## src/rtl/input_ctrl_if.sv

```systemverilog
// ---------------------------------------------------------------------------
// input_ctrl_if : user-interface / controller bundle for input_ctrl
//
// Signals (names follow the datapath's board-level naming):
//   SW      [N]  raw asynchronous data switches
//   KEYb         raw asynchronous RUN pushbutton, 0 = pressed
//   EXTERN       controller grants the shared bus to this block
//   DONE         controller finished the current instruction
//   DIN     [N]  bus contribution (HELD when EXTERN, else zero)
//   RUN          one-cycle start request to the controller
//   BUSY         request outstanding, DONE not yet accepted
//   LED_IN  [N]  continuous mirror of the captured operand
//
// Modports:
//   master : environment side (switches, key, controller)
//   slave  : input_ctrl side
// ---------------------------------------------------------------------------
interface input_ctrl_if #(
  parameter int N = 10
);
  logic [N-1:0] SW;
  logic         KEYb;
  logic         EXTERN;
  logic         DONE;
  logic [N-1:0] DIN;
  logic         RUN;
  logic         BUSY;
  logic [N-1:0] LED_IN;

  modport master (
    output SW, KEYb, EXTERN, DONE,
    input  DIN, RUN, BUSY, LED_IN
  );

  modport slave (
    input  SW, KEYb, EXTERN, DONE,
    output DIN, RUN, BUSY, LED_IN
  );
endinterface

```

## src/rtl/input_ctrl.sv

```systemverilog
// ---------------------------------------------------------------------------
// input_ctrl : input side of the processor datapath
//
// Synchronizes the data switches and the RUN key, debounces the key, and on
// a debounced press captures the switches into HELD and issues a one-cycle
// RUN to the controller. HELD is driven onto the shared bus while the
// controller asserts EXTERN. New requests are held off until DONE has been
// accepted and the key has been released.
//
// Ports:
//   CLK     system clock, all state on the rising edge
//   RESETb  asynchronous active-low reset
//   bus     input_ctrl_if.slave (SW, KEYb, EXTERN, DONE in;
//                                DIN, RUN, BUSY, LED_IN out)
//
// Parameters:
//   N                data/bus width
//   SYNC_STAGES      synchronizer depth on SW and KEYb (>= 2)
//   DEBOUNCE_CYCLES  consecutive differing cycles needed to accept a new
//                    key level
// ---------------------------------------------------------------------------
module input_ctrl #(
  parameter int N               = 10,
  parameter int SYNC_STAGES     = 2,
  parameter int DEBOUNCE_CYCLES = 500000
) (
  input  logic         CLK,
  input  logic         RESETb,
  input_ctrl_if.slave  bus
);

  localparam int CW = $clog2(DEBOUNCE_CYCLES + 1);

  generate
    if (SYNC_STAGES < 2) begin : g_bad_sync
      $error("input_ctrl: SYNC_STAGES must be at least 2");
    end
  endgenerate

  typedef enum logic [1:0] {
    S_IDLE,
    S_START,
    S_BUSY,
    S_WAIT_REL
  } state_t;

  // -------------------------------------------------------------------------
  // Synchronizers. Stage 0 samples the pad; the last stage is the only one
  // the rest of the block may look at.
  // -------------------------------------------------------------------------
  logic [SYNC_STAGES-1:0]        key_sync;
  logic [SYNC_STAGES-1:0][N-1:0] sw_sync;
  logic                          key_s;
  logic [N-1:0]                  sw_s;

  // NOTE: sequential state is written only with non-blocking assignments so
  // every flop samples the pre-edge value of its neighbours; a blocking
  // assignment here would collapse the synchronizer into a single stage.
  always_ff @(posedge CLK or negedge RESETb) begin
    if (!RESETb) begin
      key_sync <= '1;             // key chain resets to "released"
      sw_sync  <= '0;
    end else begin
      key_sync <= {key_sync[SYNC_STAGES-2:0], bus.KEYb};
      sw_sync  <= {sw_sync[SYNC_STAGES-2:0], bus.SW};
    end
  end

  assign key_s = key_sync[SYNC_STAGES-1];
  assign sw_s  = sw_sync[SYNC_STAGES-1];

  // -------------------------------------------------------------------------
  // Debounce. db_cnt counts consecutive edges on which the synchronized key
  // disagrees with the accepted level; the DEBOUNCE_CYCLES-th such edge
  // adopts the new level. press is a one-cycle pulse on an accepted
  // released-to-pressed change, so a held key can never retrigger.
  // -------------------------------------------------------------------------
  logic          key_db;
  logic [CW-1:0] db_cnt;
  logic          press;

  always_ff @(posedge CLK or negedge RESETb) begin
    if (!RESETb) begin
      key_db <= 1'b1;
      db_cnt <= '0;
      press  <= 1'b0;
    end else begin
      press <= 1'b0;
      if (key_s != key_db) begin
        if (db_cnt == CW'(DEBOUNCE_CYCLES - 1)) begin
          key_db <= key_s;
          db_cnt <= '0;
          press  <= ~key_s;
        end else begin
          db_cnt <= db_cnt + CW'(1);
        end
      end else begin
        db_cnt <= '0;
      end
    end
  end

  // -------------------------------------------------------------------------
  // Request FSM
  // -------------------------------------------------------------------------
  state_t       state;
  state_t       next_state;
  logic [N-1:0] held;
  logic         busy_q;

  always_ff @(posedge CLK or negedge RESETb) begin
    if (!RESETb) begin
      state <= S_IDLE;
    end else begin
      state <= next_state;
    end
  end

  // NOTE: next_state gets a default before the case so no path leaves it
  // unassigned; otherwise synthesis would infer a latch.
  always_comb begin
    next_state = state;
    unique case (state)
      S_IDLE:     if (press)   next_state = S_START;
      S_START:    next_state = bus.DONE ? S_WAIT_REL : S_BUSY;
      S_BUSY:     if (bus.DONE) next_state = S_WAIT_REL;
      S_WAIT_REL: if (key_db)  next_state = S_IDLE;
      default:    next_state = S_IDLE;
    endcase
  end

  // HELD loads only on the edge entering START (reachable only from IDLE),
  // so it stays stable for the whole instruction. BUSY is registered from
  // the same next-state decode so it covers the START cycle and drops on
  // the edge that leaves START/BUSY.
  always_ff @(posedge CLK or negedge RESETb) begin
    if (!RESETb) begin
      held   <= '0;
      busy_q <= 1'b0;
    end else begin
      if (next_state == S_START) begin
        held <= sw_s;
      end
      busy_q <= (next_state == S_START) || (next_state == S_BUSY);
    end
  end

  always_comb begin
    bus.RUN    = (state == S_START);
    bus.BUSY   = busy_q;
    bus.LED_IN = held;
    bus.DIN    = bus.EXTERN ? held : '0;  // external bus OR/mux combines this
  end

endmodule

```

## src/flat_wrapper.sv

```systemverilog
// flat-port wrapper written by rule: the top's interface ports become plain ports
module input_ctrl_flat 
#(
  parameter int N               = 10,
  parameter int SYNC_STAGES     = 2,
  parameter int DEBOUNCE_CYCLES = 500000
)
  (CLK, RESETb, bus_SW, bus_KEYb, bus_EXTERN, bus_DONE, bus_DIN, bus_RUN, bus_BUSY, bus_LED_IN);
  input_ctrl_if #(.N(N)) bus_i ();
  input  logic CLK;
  input  logic RESETb;
  input wire logic [$bits(bus_i.SW)-1:0] bus_SW;
  input wire logic [$bits(bus_i.KEYb)-1:0] bus_KEYb;
  input wire logic [$bits(bus_i.EXTERN)-1:0] bus_EXTERN;
  input wire logic [$bits(bus_i.DONE)-1:0] bus_DONE;
  output wire logic [$bits(bus_i.DIN)-1:0] bus_DIN;
  output wire logic [$bits(bus_i.RUN)-1:0] bus_RUN;
  output wire logic [$bits(bus_i.BUSY)-1:0] bus_BUSY;
  output wire logic [$bits(bus_i.LED_IN)-1:0] bus_LED_IN;
  assign bus_i.SW = bus_SW;
  assign bus_i.KEYb = bus_KEYb;
  assign bus_i.EXTERN = bus_EXTERN;
  assign bus_i.DONE = bus_DONE;
  assign bus_DIN = bus_i.DIN;
  assign bus_RUN = bus_i.RUN;
  assign bus_BUSY = bus_i.BUSY;
  assign bus_LED_IN = bus_i.LED_IN;
  input_ctrl #(.N(N), .SYNC_STAGES(SYNC_STAGES), .DEBOUNCE_CYCLES(DEBOUNCE_CYCLES)) u_core (.CLK(CLK), .RESETb(RESETb), .bus(bus_i));
endmodule
```

## config.mk

```make
export PLATFORM = asap7
export DESIGN_NAME = input_ctrl_flat
export DESIGN_NICKNAME = d
export VERILOG_FILES = /design/src/rtl/input_ctrl_if.sv /design/src/rtl/input_ctrl.sv /design/src/flat_wrapper.sv
export SDC_FILE = /design/constraint.sdc
export NUM_CORES = 1
export LEC_CHECK = 0
export ABC_AREA = 1
export BUFFER_PORTS_ARGS = -buffer_cell BUFx2_ASAP7_75t_R
export CAP_MARGIN = 20
export CORE_MARGIN = 0.5
export CORE_UTILIZATION = 40
export CORNER = TC
export CTS_CLUSTER_DIAMETER = 10
export DETAILED_ROUTE_END_ITERATION = 10
export GPL_TIMING_DRIVEN = 1
export SYNTH_ARGS = -nofsm -noshare
export SYNTH_HDL_FRONTEND = slang
export SYNTH_SLANG_ARGS = --single-unit
```

## constraint.sdc

```tcl
# times in ps, capacitances in fF
create_clock -name CLK -period 210 [get_ports CLK]
set_clock_uncertainty 5 [all_clocks]
set_input_delay 10.5 -clock CLK [delete_from_list [all_inputs] [get_ports CLK]]
set_output_delay 10.5 -clock CLK [all_outputs]
set_load 10 [all_outputs]
```

## asap7_excerpts/config.mk

```make
# Excerpt of asap7/config.mk
# The design's config.mk overrides what is set with ?=.
export DONT_USE_CELLS          = *x1p*_ASAP7* *xp*_ASAP7*
export DONT_USE_CELLS          += SDF* ICG*
export IO_PLACER_H             ?= M4
export IO_PLACER_V             ?= M5
export MIN_ROUTING_LAYER       ?= M2
export MIN_CLK_ROUTING_LAYER   ?= M4
export MAX_ROUTING_LAYER       ?= M7
```

## asap7_excerpts/tech.lef

```lef
# Excerpt of asap7/lef/asap7_tech_1x_201209.lef
LAYER M2
  TYPE ROUTING ;
  DIRECTION HORIZONTAL ;
  WIDTH 0.018 ;
  PITCH 0.045 0.036 ;
END M2
LAYER M3
  TYPE ROUTING ;
  DIRECTION VERTICAL ;
  PITCH 0.036 ;
  WIDTH 0.018 ;
END M3
LAYER M4
  TYPE ROUTING ;
  DIRECTION HORIZONTAL ;
  PITCH 0.048 ;
  WIDTH 0.024 ;
END M4
LAYER M5
  TYPE ROUTING ;
  DIRECTION VERTICAL ;
  PITCH 0.048 ;
  WIDTH 0.024 ;
END M5
LAYER M6
  TYPE ROUTING ;
  DIRECTION HORIZONTAL ;
  PITCH 0.064 ;
  WIDTH 0.032 ;
END M6
LAYER M7
  TYPE ROUTING ;
  DIRECTION VERTICAL ;
  PITCH 0.064 ;
  WIDTH 0.032 ;
  TYPE ROUTING ;
  DIRECTION VERTICAL ;
END M7
# Excerpt of asap7/lef/asap7sc7p5t_28_R_1x_220121a.lef
SITE asap7sc7p5t
  CLASS CORE ;
  SIZE 0.054 BY 0.270 ;
END asap7sc7p5t
```

## asap7_excerpts/setRC.tcl

```tcl
# Excerpt of asap7/setRC.tcl
# Resistance in kohm and capacitance in fF, per um of wire. Final timing uses extracted values instead.
set_layer_rc -layer M2 -resistance 4.62311E-02 -capacitance 1.84542E-01
set_layer_rc -layer M3 -resistance 3.63251E-02 -capacitance 1.53955E-01
set_layer_rc -layer M4 -resistance 2.03083E-02 -capacitance 1.89434E-01
set_layer_rc -layer M5 -resistance 1.93005E-02 -capacitance 1.71593E-01
set_layer_rc -layer M6 -resistance 1.18619E-02 -capacitance 1.76146E-01
set_layer_rc -layer M7 -resistance 1.25311E-02 -capacitance 1.47030E-01
set_wire_rc -signal -resistance 3.23151E-02 -capacitance 1.73323E-01
set_wire_rc -clock -resistance 5.13971E-02 -capacitance 1.44549E-01
```

## asap7_excerpts/cells.lib

```liberty
/* Parts of the Liberty data used for synthesis and timing (excerpt, values as in the source).
   Cells: for some kinds of gate, the type with the most total area after synthesis (run 1). It also
   covers part of the worst setup path after layout (run 1). Some of that path's arcs have their
   delay table, with only the index points near the path's slews and loads. Of an arc's conditions,
   only those that set its delay on the path are kept. Units and nominal conditions, the same in
   each file, are given once. Other cells, attributes and tables are omitted. */
/* asap7/lib/NLDM/asap7sc7p5t_SEQ_RVT_TT_nldm_220123.lib */
library (asap7sc7p5t_SEQ_RVT_TT_nldm_220123) {
  delay_model : table_lookup;
  capacitive_load_unit (1,ff);
  leakage_power_unit : "1pW";
  time_unit : "1ps";
  voltage_unit : "1V";
  nom_temperature : 25;
  nom_voltage : 0.7;
  operating_conditions (PVT_0P7V_25C) {
    process : 1;
    temperature : 25;
    voltage : 0.7;
  }
  lu_table_template (delay_template_7x7) {
    variable_1 : input_net_transition;
    variable_2 : total_output_net_capacitance;
  }
  cell (DFFASRHQNx1_ASAP7_75t_R) {
    area : 0.37908;
    leakage_power () {
      value : 288.555;
    }
    pin (QN) {
      direction : output;
      function : "IQN";
      timing () {
        related_pin : "CLK";
        timing_sense : non_unate;
        timing_type : rising_edge;
        cell_fall (delay_template_7x7) {
          index_1 ("20, 40, 80");
          index_2 ("0.72, 1.44, 2.88, 5.76");
          values ( \
            "57.3852, 63.2169, 72.3062, 85.7377", \
            "63.0432, 68.8819, 77.9739, 91.4094", \
            "71.2421, 77.1001, 86.1947, 99.6339" \
          );
        }
      }
    }
    pin (CLK) {
      direction : input;
      capacitance : 0.462899;
    }
    pin (D) {
      direction : input;
      capacitance : 0.561679;
    }
    pin (RESETN) {
      direction : input;
      capacitance : 0.73979;
    }
    pin (SETN) {
      direction : input;
      capacitance : 1.07945;
    }
    ff (IQN,IQNN) {
      clear : "!SETN";
      clocked_on : "CLK";
      next_state : "!D";
      preset : "!RESETN";
    }
  }
}
/* asap7/lib/NLDM/asap7sc7p5t_SIMPLE_RVT_TT_nldm_211120.lib.gz */
library (asap7sc7p5t_SIMPLE_RVT_TT_nldm_211120) {
  lu_table_template (delay_template_7x7_x1) {
    variable_1 : input_net_transition;
    variable_2 : total_output_net_capacitance;
  }
  cell (NAND2x1_ASAP7_75t_R) {
    area : 0.08748;
    leakage_power () {
      value : 91.2355;
    }
    pin (Y) {
      direction : output;
      function : "(!A) + (!B)";
    }
    pin (A) {
      direction : input;
      capacitance : 0.990183;
    }
    pin (B) {
      direction : input;
      capacitance : 0.990331;
    }
  }
  cell (NAND2x2_ASAP7_75t_R) {
    area : 0.1458;
    pin (Y) {
      direction : output;
      function : "(!A) + (!B)";
      timing () {
        related_pin : "B";
        timing_sense : negative_unate;
        timing_type : combinational;
        cell_fall (delay_template_7x7_x1) {
          index_1 ("10, 20, 40");
          index_2 ("2.88, 5.76, 11.52, 23.04");
          values ( \
            "10.4692, 14.6821, 22.9604, 39.4887", \
            "13.2746, 17.8812, 26.0806, 42.7069", \
            "17.0663, 23.338, 32.9277, 49.4609" \
          );
        }
      }
    }
    pin (A) {
      direction : input;
      capacitance : 1.92205;
    }
    pin (B) {
      direction : input;
      capacitance : 2.03952;
    }
  }
  cell (NOR2x1_ASAP7_75t_R) {
    area : 0.08748;
    leakage_power () {
      value : 82.0628;
    }
    pin (Y) {
      direction : output;
      function : "(!A * !B)";
      timing () {
        related_pin : "B";
        timing_sense : negative_unate;
        timing_type : combinational;
        cell_rise (delay_template_7x7_x1) {
          index_1 ("10, 20");
          index_2 ("0.72, 1.44");
          values ( \
            "9.71345, 12.7294", \
            "12.2779, 15.8252" \
          );
        }
      }
    }
    pin (A) {
      direction : input;
      capacitance : 1.00136;
    }
    pin (B) {
      direction : input;
      capacitance : 1.01718;
    }
  }
  cell (OR3x1_ASAP7_75t_R) {
    area : 0.08748;
    pin (Y) {
      direction : output;
      function : "(A) + (B) + (C)";
      timing () {
        related_pin : "A";
        timing_sense : positive_unate;
        timing_type : combinational;
        cell_fall (delay_template_7x7_x1) {
          index_1 ("5, 10, 20");
          index_2 ("1.44, 2.88, 5.76");
          values ( \
            "29.3404, 35.2803, 45.5561", \
            "30.3813, 36.3023, 46.604", \
            "33.2429, 39.1567, 49.4658" \
          );
        }
      }
    }
    pin (A) {
      direction : input;
      capacitance : 0.591509;
    }
    pin (B) {
      direction : input;
      capacitance : 0.553062;
    }
    pin (C) {
      direction : input;
      capacitance : 0.553348;
    }
  }
  cell (XOR2x2_ASAP7_75t_R) {
    area : 0.16038;
    pin (Y) {
      direction : output;
      function : "(A * !B) + (!A * B)";
      timing () {
        related_pin : "A";
        timing_sense : positive_unate;
        timing_type : combinational;
        when : "!B";
        cell_fall (delay_template_7x7_x1) {
          index_1 ("20, 40, 80");
          index_2 ("1.44, 2.88");
          values ( \
            "30.7629, 34.3756", \
            "37.2892, 40.904", \
            "47.2866, 51.0769" \
          );
        }
      }
    }
    pin (A) {
      direction : input;
      capacitance : 0.920837;
    }
    pin (B) {
      direction : input;
      capacitance : 0.972031;
    }
  }
}
```

Use of the excerpt's cells after synthesis (run 1)
Instances and area: DFFASRHQNx1 (count 56, total area 21.228 um2); NOR2x1 (count 42, total area 3.674 um2); NAND2x1 (count 32, total area 2.799 um2); XOR2x2 (count 4, total area 0.642 um2); NAND2x2 (count 3, total area 0.437 um2); OR3x1 (count 2, total area 0.175 um2); other types (19) (count 118, total area 10.585 um2); total (count 257, total area 39.541 um2).

Cell delays on the worst setup path of the routed design (run 1)
Extracted parasitics: loads include the wires, and delays are computed at the effective capacitance, not at the whole load.

Path kind: register to register. Clock arrival at the launching flip-flop: 61.0 ps.

Arc by arc: DFFASRHQNx1 (arc CLK to QN, edge in and out rise to fall, wire delay to the input 0.0 ps, slew at the input 54.3 ps, fanout 2, output load 2.88 fF, cell delay 80.8 ps); NOR2x2 (arc B to Y, edge in and out fall to rise, wire delay to the input 0.3 ps, slew at the input 38.5 ps, fanout 2, output load 3.57 fF, cell delay 21.8 ps); NAND2x2 (arc B to Y, edge in and out rise to fall, wire delay to the input 0.4 ps, slew at the input 27.5 ps, fanout 4, output load 6.05 fF, cell delay 20.2 ps); BUFx6f (arc A to Y, edge in and out fall to fall, wire delay to the input 0.5 ps, slew at the input 26.2 ps, fanout 2, output load 1.41 fF, cell delay 21.9 ps); OR3x1 (arc A to Y, edge in and out fall to fall, wire delay to the input 0.1 ps, slew at the input 6.7 ps, fanout 2, output load 2.01 fF, cell delay 32.0 ps); XOR2x2 (arc A to Y, edge in and out fall to fall, wire delay to the input 0.2 ps, slew at the input 21.2 ps, fanout 1, output load 1.13 fF, cell delay 30.3 ps); NOR2x1 (arc B to Y, edge in and out fall to rise, wire delay to the input 0.1 ps, slew at the input 10.7 ps, fanout 1, output load 0.63 fF, cell delay 9.5 ps).

Arrival: 279.2 ps. Required time: 247.3 ps. Slack: -31.9 ps.

==> summary.txt, run 1 <==
STA
  – Final Slew Violations: 0
  – Hold_ws: about 3.7 ps
  – Final hold vios: 0
  – Pin slew with the least headroom to its limit: between 100 and 150 ps
  – Fin crit share: 1.15
  – Max Freq: slightly above 4 GHz
  – Worst slew margin: 0.659
  – RSZ-0062 raised after global routing: true
  – Final setup margin: -31.9 ps
  – Fin crit period: 242 ps
  – Finish-stage setup viols: 20

Floorplanning
  – # rows: 36
  – I/O pin cnt: 37
  – Starting Density: 0.412
  – Die width: 10.9 um
  – Die area: roughly 120 sq um
  – Placeable Area: between 90 and 100 sq um
  – Die Height: 10.9 um

Place
  – Port bufs: 36
  – Detailed placement HPWL: 509 um
  – GPL Wtd Cong: 0.539
  – Inst Count DP: 464

Routing
  – DRC errors left: 0
  – DR iter-0 viols: between 50 and 60
  – Per-cell routed wire length: between 1 and 1.5 um
  – M4 WL: roughly 36 um
  – Pre-antenna DRT Iters: 2
  – DRT Wirelength: 701 um
  – WL M3: about 370 um
  – DR vias/cell: about 5.2
  – Via count: about 2,800
  – Post-DRT Antenna Nets: 0
  – Top Metal Used: M5
  – M2 wire length: 273 um

Critical path
  – CP required: 247 ps
  – CP max FO: 4
  – Worst Setup SP: u_core.db_cnt[0]
  – Reg2Reg Depth: 6
  – Crit path launch type: flip-flop
  – Setup crit end: u_core.db_cnt[5]
  – Data arrival, critical path: approximately 280 ps
  – Setup CP Type: flip-flop to flip-flop
  – Crit. End Element: flip-flop
  – Worst reg2reg setup slack: -32 ps
  – Reg-to-Reg End: u_core.db_cnt[5]
  – Reg-to-reg critical path startpoint: u_core.db_cnt[0]

Synthesis
  – Largest family of logic cells by synthesized area: simple AND/OR/NAND/NOR gates
  – Syn avg cell area: roughly 0.15 sq um
  – Top-area cell type share of the netlist area: 0.537
  – Synth top area cells: DFFASRHQNx1 54%, NOR2x1 9.3%, NAND2x1 7.1%
  – Adder-cell share of the synthesized area: 0
  – Simple-gate portion of the synthesized area: 0.283
  – Netlist cell types: 25
  – Compound-Gate Fraction of Synth Area: 0.0907
  – Synth area leader: DFFASRHQNx1
  – Xor/xnor share of the synthesized area: 0.0203
  – Seq cells post-synth: 56
  – Sequential-to-total area share from yosys stat: 0.537
  – Warnings from Yosys: 1
  – Syn Inst Count: ~260
  – Post-Syn Area: 39.5 sq um

GRT
  – Grt total ovfl: 0
  – Vias in the first global route: roughly 2,600
  – First-pass GRT wire length: between 1 and 1.5 mm
  – GRT Total Usage: 0.0750
  – Pin count of the biggest net entering global routing: 25

Clocking
  – Reg clk slew, reported paths: approximately 54 ps
  – Clock latency on the worst-skew pair: slightly above 60 ps
  – CTS root buffer: BUFx2
  – Clock Tree Buf Depth: 2
  – CTS sink cnt: between 50 and 60
  – Depth of the CTS H-tree: 2
  – TritonCTS buffer count: 5
  – CTS tree: built

Power and ir drop
  – Leak: 0.0503 uW
  – Power density over the cells: around 7300 nW/um^2
  – Peak VDD IR: between 4 and 5 mV

Run status
  – Violated checks: negative setup slack
  – Status: finished, violations left

Layout
  – Final Non-Filler Cells: between 500 and 600
  – Final #Nets: about 480
  – N_diodes: 0
  – Fraction of layout cells with a size suffix above 1: 0.443
  – Synth-to-layout area growth: 47.0%

Flow run
  – Max cap viols: 0

Worst hold path
  – Hold WC Path Type: primary input to flip-flop
sequential cells by signal, summed over array words and instances (netlist names):
name / flops
u_core.db_cnt: 19
u_core.bus.LED_IN: 10
u_core.sw_s: 10
u_core.sw_sync: 10
u_core.key_sync: 2
u_core.state: 2
u_core.bus.BUSY: 1
u_core.key_db: 1
u_core.press: 1
critical path, stage by stage, from the launching register on:
cell and delay, ps:
DFFASRHQNx1 81, NOR2x2 22, NAND2x2 20, BUFx6f 22, OR3x1 32, XOR2x2 30, NOR2x1 10
through the flow:
| step | utilization | setup slack, ps | area, sq um | power, uW | setup TNS, ps |
|---|---|---|---|---|---|
| floorplan | - | -33.1 | 41.9 | 239 | -384 |
| global placement | 0.527 | -23.2 | 50.7 | 255 | -325 |
| detailed placement | 0.527 | -27.2 | 50.7 | 255 | -385 |
| CTS | 0.578 | -30.2 | 55.5 | 424 | -461 |
| global route | 0.605 | -38.8 | 58.1 | 440 | -620 |
| finish | 0.605 | -31.9 | 58.1 | 424 | -442 |
power breakdown:
part | switching (uW) | internal, uW
clock | 106 | 51.6
sequential | 3.47 | 211
combinational | 28.0 | 24.1
worst min-delay path by stage:
stage / startpoint / endpoint / slack, ps / depth (start not counted)
after global routing: bus_SW[8] / u_core.sw_sync[8] / 2 / 5
final: bus_DONE / u_core.state[0] / 4 / 6
after floorplan: RESETb / u_core.key_db / -21 / 0
after CTS: bus_SW[2] / u_core.sw_sync[2] / 0.4 / 5
after detailed placement: bus_SW[2] / u_core.sw_sync[2] / 11 / 1
after global placement: bus_SW[8] / u_core.sw_sync[8] / 11 / 1
cell usage in the layout, fill, tap and decap left out, drive strengths merged, types with 3 or more instances in the layout:
| master | Yosys | layout |
|---|---|---|
| BUF | 5 | 161 |
| DFFASRHQN | 56 | 56 |
| TIEHI | 1 | 56 |
| INV | 48 | 50 |
| NOR2 | 46 | 46 |
| NAND2 | 35 | 35 |
| OA21 | 12 | 12 |
| AND3 | 10 | 10 |
| AOI21 | 9 | 9 |
| NAND3 | 8 | 8 |
| OAI21 | 5 | 5 |
| AND2 | 5 | 5 |
| NOR3 | 5 | 5 |
| XOR2 | 4 | 4 |
| AO21 | 3 | 3 |
logic make-up (layout without fill, tap and decap cells):
| group | Yosys count | count (layout) |
|---|---|---|
| xor gates and xnor gates | 5 | 5 |
| and+or+nand+nor | 111 | 111 |
| DFF | 56 | 56 |
| buffers and inverters | 53 | 211 |
| other | 1 | 56 |
| AOI/OAI and AO/OA | 31 | 31 |
routing by layer:
metal / global-route usage / vias to the layer above
M4: 0.0173 / 27
M6: 0 / 0
M3: 0.157 / 95
M2: 0.170 / 1569
M7: 0 / -
M5: 0.0224 / 0
M1: - / 1141
cell usage after synthesis (all sizes together):
library cell  count
OA21             12
BUF               5
INV              48
NOR3              5
NAND2            35
XOR2              4
AND3             10
AO31              2
AO21              3
NOR2             46
DFFASRHQN        56
AOI21             9
NAND3             8
OR3               2
AND2              5
XNOR2             1
TIEHI             1
OAI21             5
repair_timing:
| item | in CTS | in global routing |
|---|---|---|
| setup endpoints to repair | 23 | 39 |
| hold buffers | 51 | 9 |
| hold endpoints to repair | 69 | 9 |
| pin swaps | 12 | 15 |
| resized for setup | 12 | 39 |
| setup buffers | 1 | 10 |
cell type report:
| type | instances | area [sq um] |
|---|---|---|
| sequential | 56 | 21.2 |
| tie | 56 | 2.45 |
| fill | 524 | 37.9 |
| timing repair buffer | 155 | 13.3 |
| clock inverter | 2 | 0.219 |
| multi-input combinational | 147 | 16.0 |
| tap | 72 | 2.10 |
| clock buffer | 6 | 0.569 |
| inverter | 48 | 2.23 |
Note: power is estimated with default switching activity, not from simulation.
==> inputs of run 2 (changes only) <==
--- a/config.mk
+++ b/config.mk
@@ -7,13 +7,14 @@
 export LEC_CHECK = 0
 export ABC_AREA = 1
 export BUFFER_PORTS_ARGS = -buffer_cell BUFx2_ASAP7_75t_R
-export CAP_MARGIN = 20
+export CAP_MARGIN = 25
 export CORE_MARGIN = 0.5
 export CORE_UTILIZATION = 40
 export CORNER = TC
 export CTS_CLUSTER_DIAMETER = 10
 export DETAILED_ROUTE_END_ITERATION = 10
 export GPL_TIMING_DRIVEN = 1
+export PLACE_DENSITY_LB_ADDON = 0.2
 export SYNTH_ARGS = -nofsm -noshare
 export SYNTH_HDL_FRONTEND = slang
 export SYNTH_SLANG_ARGS = --single-unit
==> summary.txt, run 2 (same netlist as run 1, synthesis figures left out) <==
Floorplanning
  – Die width: 10.9 um
  – Placeable Area: between 90 and 100 sq um
  – I/O pin cnt: 37
  – Starting Density: 0.412
  – Die area: roughly 120 sq um
  – # rows: 36
  – Die Height: around 11 um

Layout
  – Max reg flops: 19
  – Commonest non-fill, non-tap cells in the layout: 72 x BUFx2, 68 x BUFx3, 56 x DFFASRHQNx1, 56 x TIEHIx1, 43 x INVx1
  – Fraction of layout cells with a size suffix above 1: 0.420
  – Fin area: 56.5 sq um
  – Commonest non-fill, non-tap cell in the layout: BUFx2
  – Final Core Density: 0.588
  – N_diodes: 0
  – Synth-to-layout area growth: 42.9%
  – Final #Nets: approximately 470
  – Reg with most FFs: u_core.db_cnt

STA
  – Pin slew with the least headroom to its limit: roughly 120 ps
  – Final Slew Violations: 0
  – Final setup margin: -31.6 ps
  – Max Freq: roughly 4.1 GHz
  – Worst slew margin: 0.640
  – Finish-stage setup viols: 19
  – RSZ-0062 raised after global routing: true
  – Fin crit share: 1.15
  – Fin crit period: 242 ps
  – Final hold vios: 0

Power and ir drop
  – Clock power frac: 0.346
  – Internal power: around 270 uW
  – Leak: about 0.047 uW
  – Power density over the cells: 7130 nW/um^2
  – Design Power: between 400 and 500 uW
  – Switching part of the total power: 0.334
  – Logic pwr share: 0.122
  – Seq pwr share: 0.532
  – Psw: between 100 and 150 uW
  – Peak VDD IR: 3.61 mV

Clocking
  – Clock latency on the worst-skew pair: roughly 61 ps
  – CTS root buffer: BUFx2
  – Clock Tree Buf Depth: 2
  – CTS sink cnt: 56
  – Depth of the CTS H-tree: 2
  – CTS tree: built
  – Reg clk slew, reported paths: 54 ps
  – TritonCTS buffer count: 5

Critical path
  – Slowest-stage cell, CP: DFFASRHQNx1
  – CP top delay family: flip-flops
  – Data arrival, critical path: about 280 ps
  – Crit. End Element: flip-flop
  – CP peak stage delay: between 70 and 80 ps
  – CP bufs+invs: 2
  – CP max FO: 4
  – Setup CP Type: flip-flop to flip-flop
  – CP required: 251 ps
  – Crit path launch type: flip-flop
  – Worst path cell trace: NOR2x2, BUFx6f, NAND2x2, NOR2x2, BUFx3, NOR2x1, OA21x2
  – Cell mode on critical path: NOR2x2

Routing
  – Post-DRT Antenna Nets: 0
  – DR iter-0 viols: 32
  – DRT Wirelength: between 700 and 800 um
  – Via count: between 2,000 and 3,000
  – Pre-antenna DRT Iters: 2
  – DR vias/cell: around 5.2
  – DRC errors left: 0
  – Per-cell routed wire length: 1.32 um

Flow run
  – Max cap viols: 0

GRT
  – GRT Total Usage: 0.0731
  – Grt total ovfl: 0
  – Vias in the first global route: approximately 2,600
  – First-pass GRT wire length: between 1 and 1.5 mm
  – Pin count of the biggest net entering global routing: 32

Place
  – Port bufs: 36
  – Detailed placement HPWL: about 500 um
  – GPL Wtd Cong: ~0.53
  – Pre-CTS setup slack: -26.1 ps
  – Dpl cell area: roughly 50 sq um

Worst hold path
  – Hold WC Path Type: primary input to flip-flop

Run status
  – Violated checks: negative setup slack
  – Status: finished, violations left
run 2: path summary, 6_finish.rpt:
| kind | from | end | slack (ps) | depth (start not counted) |
|---|---|---|---|---|
| worst max-delay path | u_core.db_cnt[1] | u_core.db_cnt[7] | -32 | 7 |
| worst min-delay path | bus_SW[5] | u_core.sw_sync[5] | 2 | 5 |
| worst max register to register | u_core.db_cnt[1] | u_core.db_cnt[7] | -32 | 7 |
| worst min register to register | u_core.sw_sync[7] | u_core.sw_s[7] | 36 | 1 |
| max in group asynchronous | RESETb | u_core.db_cnt[13] | 124 | 6 |
| min in group asynchronous | RESETb | u_core.sw_sync[0] | 6 | 5 |
run 2: stage by stage:
step           hold slack, ps  setup TNS (ps)  instances
2_1_floorplan           -21.2            -384        312
3_3_place_gp             10.8            -328        462
3_5_place_dp             11.0            -374        462
4_1_cts                  1.40            -456        525
5_1_grt                0.0519            -625        531
6_report                 1.79            -460        531
run 2: area by class of cell:
type | instances | area [sq um]
Clock buffer | 6 | 0.437
Clock inverter | 2 | 0.190
Fill cell | 505 | 39.6
Inverter | 48 | 2.19
Multi-Input combinational cell | 147 | 15.8
Sequential cell | 56 | 21.2
Tap cell | 72 | 2.10
Tie cell | 56 | 2.45
Timing Repair Buffer | 144 | 12.1
run 2: per-layer routing:
metal	GRT usage	vias to the layer above	wire [um]	share of wire
M2	0.171	1526	282	0.40
M3	0.153	98	366	0.52
M4	0.0130	31	36	0.051
M1	-	1119	-	-
M7	0	-	0	0
M6	0	0	0	0
M5	0.0196	0	18	0.026
run 2: worst min-delay path, delay by kind of cell:
| kind | cells | cell delay (ps) |
|---|---|---|
| buffers and inverters | 5 | 83 |
run 2: what timing repair did:
item,CTS,global route
endpoints found under the hold margin,63,0
hold buffers,51,0
gates cloned,0,2
gates resized for setup,9,27
setup buffers,4,4
pin swaps,12,5
setup endpoints to repair,21,46
run 2: power by group through the flow:
stage | Clock (uW) | Sequential [uW] | Combinational, uW
2_1_floorplan | 0 | 223 | 16.3
3_3_place_gp | 0 | 222 | 32.4
3_5_place_dp | 0 | 222 | 32.9
4_1_cts | 142 | 214 | 48.6
5_1_grt | 148 | 215 | 52.3
6_report | 139 | 214 | 49.1
==> inputs of run 3 (changes only) <==
--- a/config.mk
+++ b/config.mk
@@ -15,6 +15,7 @@
 export DETAILED_ROUTE_END_ITERATION = 10
 export GPL_TIMING_DRIVEN = 1
 export PLACE_DENSITY_LB_ADDON = 0.2
+export RECOVER_POWER = 100
 export SYNTH_ARGS = -nofsm -noshare
 export SYNTH_HDL_FRONTEND = slang
 export SYNTH_SLANG_ARGS = --single-unit
==> summary.txt, run 3 (same netlist as run 1, synthesis figures left out) <==
STA
  – Final setup TNS: -464 ps
  – Final setup margin: -31.7 ps
  – Final hold vios: 0
  – Hold_ws: ~1.8 ps
  – Worst slew margin: 0.576
  – Pin slew with the least headroom to its limit: approximately 140 ps
  – Max Freq: around 4.1 GHz
  – Fin crit period: ~240 ps
  – RSZ-0062 raised after global routing: true
  – Fin crit share: 1.15
  – Finish-stage setup viols: 25
  – Final Slew Violations: 0

Power and ir drop
  – Psw: ~130 uW
  – Seq pwr share: 0.533
  – Power density over the cells: 7130 nW/um^2
  – Design Power: between 400 and 500 uW
  – Logic pwr share: 0.121
  – Internal power: approximately 270 uW
  – Clock power frac: 0.346
  – Peak VDD IR: around 3.6 mV
  – Leak: approximately 0.047 uW
  – Switching part of the total power: 0.335

Run status
  – Status: finished, violations left
  – Violated checks: negative setup slack

Floorplanning
  – Starting Density: 0.412
  – Die area: between 100 and 150 sq um
  – Placeable Area: 96.1 sq um
  – Die Height: ~11 um
  – # rows: 36
  – Die width: approximately 11 um
  – I/O pin cnt: 37

Routing
  – DRC errors left: 0
  – DR iter-0 viols: 32
  – Via count: 2,778
  – DRT Wirelength: about 700 um
  – Post-DRT Antenna Nets: 0
  – Pre-antenna DRT Iters: 2
  – DR vias/cell: around 5.2
  – Per-cell routed wire length: roughly 1.3 um

Place
  – GPL Wtd Cong: between 0.5 and 0.6
  – Port bufs: 36
  – Detailed placement HPWL: approximately 500 um

Critical path
  – Crit path launch type: flip-flop
  – Worst reg2reg setup slack: -32 ps
  – Data arrival, critical path: approximately 280 ps
  – Slowest-stage cell, CP: DFFASRHQNx1
  – Cell mode on critical path: NOR2x2
  – CP peak stage delay: 76 ps
  – Setup CP Type: flip-flop to flip-flop
  – CP max FO: 4
  – CP required: between 200 and 300 ps
  – Worst path cell trace: NOR2x2, BUFx6f, NAND2x2, NOR2x2, BUFx3, NOR2x1, OA21x2
  – Reg2Reg Depth: 7
  – Crit. End Element: flip-flop

Worst hold path
  – Hold Path Stages: 5
  – Hold WC Path Type: primary input to flip-flop

Layout
  – N_diodes: 0
  – Commonest non-fill, non-tap cells in the layout: 75 x BUFx2, 65 x BUFx3, 56 x DFFASRHQNx1, 56 x TIEHIx1, 43 x INVx1
  – Reg with most FFs: u_core.db_cnt
  – Synth-to-layout area growth: 42.8%
  – Final #Nets: around 470
  – Fraction of layout cells with a size suffix above 1: 0.420
  – Max reg flops: 19
  – Final Core Density: 0.588
  – Commonest non-fill, non-tap cell in the layout: BUFx2

GRT
  – Pin count of the biggest net entering global routing: 32
  – Vias in the first global route: between 2,000 and 3,000
  – Grt total ovfl: 0
  – First-pass GRT wire length: 1.14 mm
  – GRT Total Usage: 0.0731

Clocking
  – CTS tree: built
  – TritonCTS buffer count: 5
  – CTS root buffer: BUFx2
  – Clock Tree Buf Depth: 2
  – Clock latency on the worst-skew pair: just over 60 ps
  – Depth of the CTS H-tree: 2
  – CTS sink cnt: 56
  – Reg clk slew, reported paths: approximately 54 ps

Flow run
  – Max cap viols: 0
## run 3: cell count changes in the layout (fill, tap and decap cells not counted)
cell   delta
BUFx2     +3
BUFx3     -3
## run 3: per-stage QoR
stage	setup WS (ps)	cell area, sq um	std cells
CTS	-30.3	55.4	525
detailed placement	-26.1	50.5	462
floorplan	-33.1	41.9	312
global placement	-23.0	50.5	462
finish	-31.7	56.5	531
global route	-37.8	56.5	531
## run 3: worst paths after layout
kind | from | to
worst max-delay path | u_core.db_cnt[1] | u_core.db_cnt[7]
worst min-delay path | bus_SW[5] | u_core.sw_sync[5]
worst max register to register | u_core.db_cnt[1] | u_core.db_cnt[7]
worst min register to register | u_core.sw_sync[7] | u_core.sw_s[7]
max in group asynchronous | RESETb | u_core.db_cnt[13]
min in group asynchronous | RESETb | u_core.sw_sync[0]
## run 3: final cells by class
class / instances / area (sq um)
timing repair buffer: 144 / 12.1
clock inverter: 2 / 0.190
fill: 508 / 39.6
sequential: 56 / 21.2
multi-input combinational: 147 / 15.8
clock buffer: 6 / 0.437
tap: 72 / 2.10
inverter: 48 / 2.19
tie: 56 / 2.45
## run 3: power groups by stage
| stage | logic, uW | registers (uW) | clock network [uW] |
|---|---|---|---|
| 2_1_floorplan | 16.3 | 223 | 0 |
| 3_3_place_gp | 32.4 | 222 | 0 |
| 3_5_place_dp | 32.9 | 222 | 0 |
| 4_1_cts | 48.6 | 214 | 142 |
| 5_1_grt | 52.0 | 215 | 148 |
| 6_report | 48.9 | 214 | 139 |
## run 3: critical path, delay by kind of cell (launching register included)
family	cells	cell delay (ps)
AND/OR/NAND/NOR	4	75
flip-flops	1	76
AO/OA/AOI/OAI	1	22
buffers and inverters	2	47
## run 3: what timing repair did
| item | in CTS | in global routing |
|---|---|---|
| cloned | 0 | 2 |
| setup buffers | 4 | 4 |
| gates resized for setup | 9 | 27 |
| endpoints found under the hold margin | 63 | 0 |
| endpoints found under the setup margin | 21 | 46 |
| hold buffers | 51 | 0 |
| pin swaps | 12 | 5 |
## run 3: routing by layer
layer,routed length [um],track usage,up-vias,share of wire
M7,0,0,-,0
M6,0,0,0,0
M4,36,0.0130,31,0.051
M5,18,0.0196,0,0.026
M1,-,-,1119,-
M3,367,0.153,98,0.52
M2,283,0.171,1530,0.40
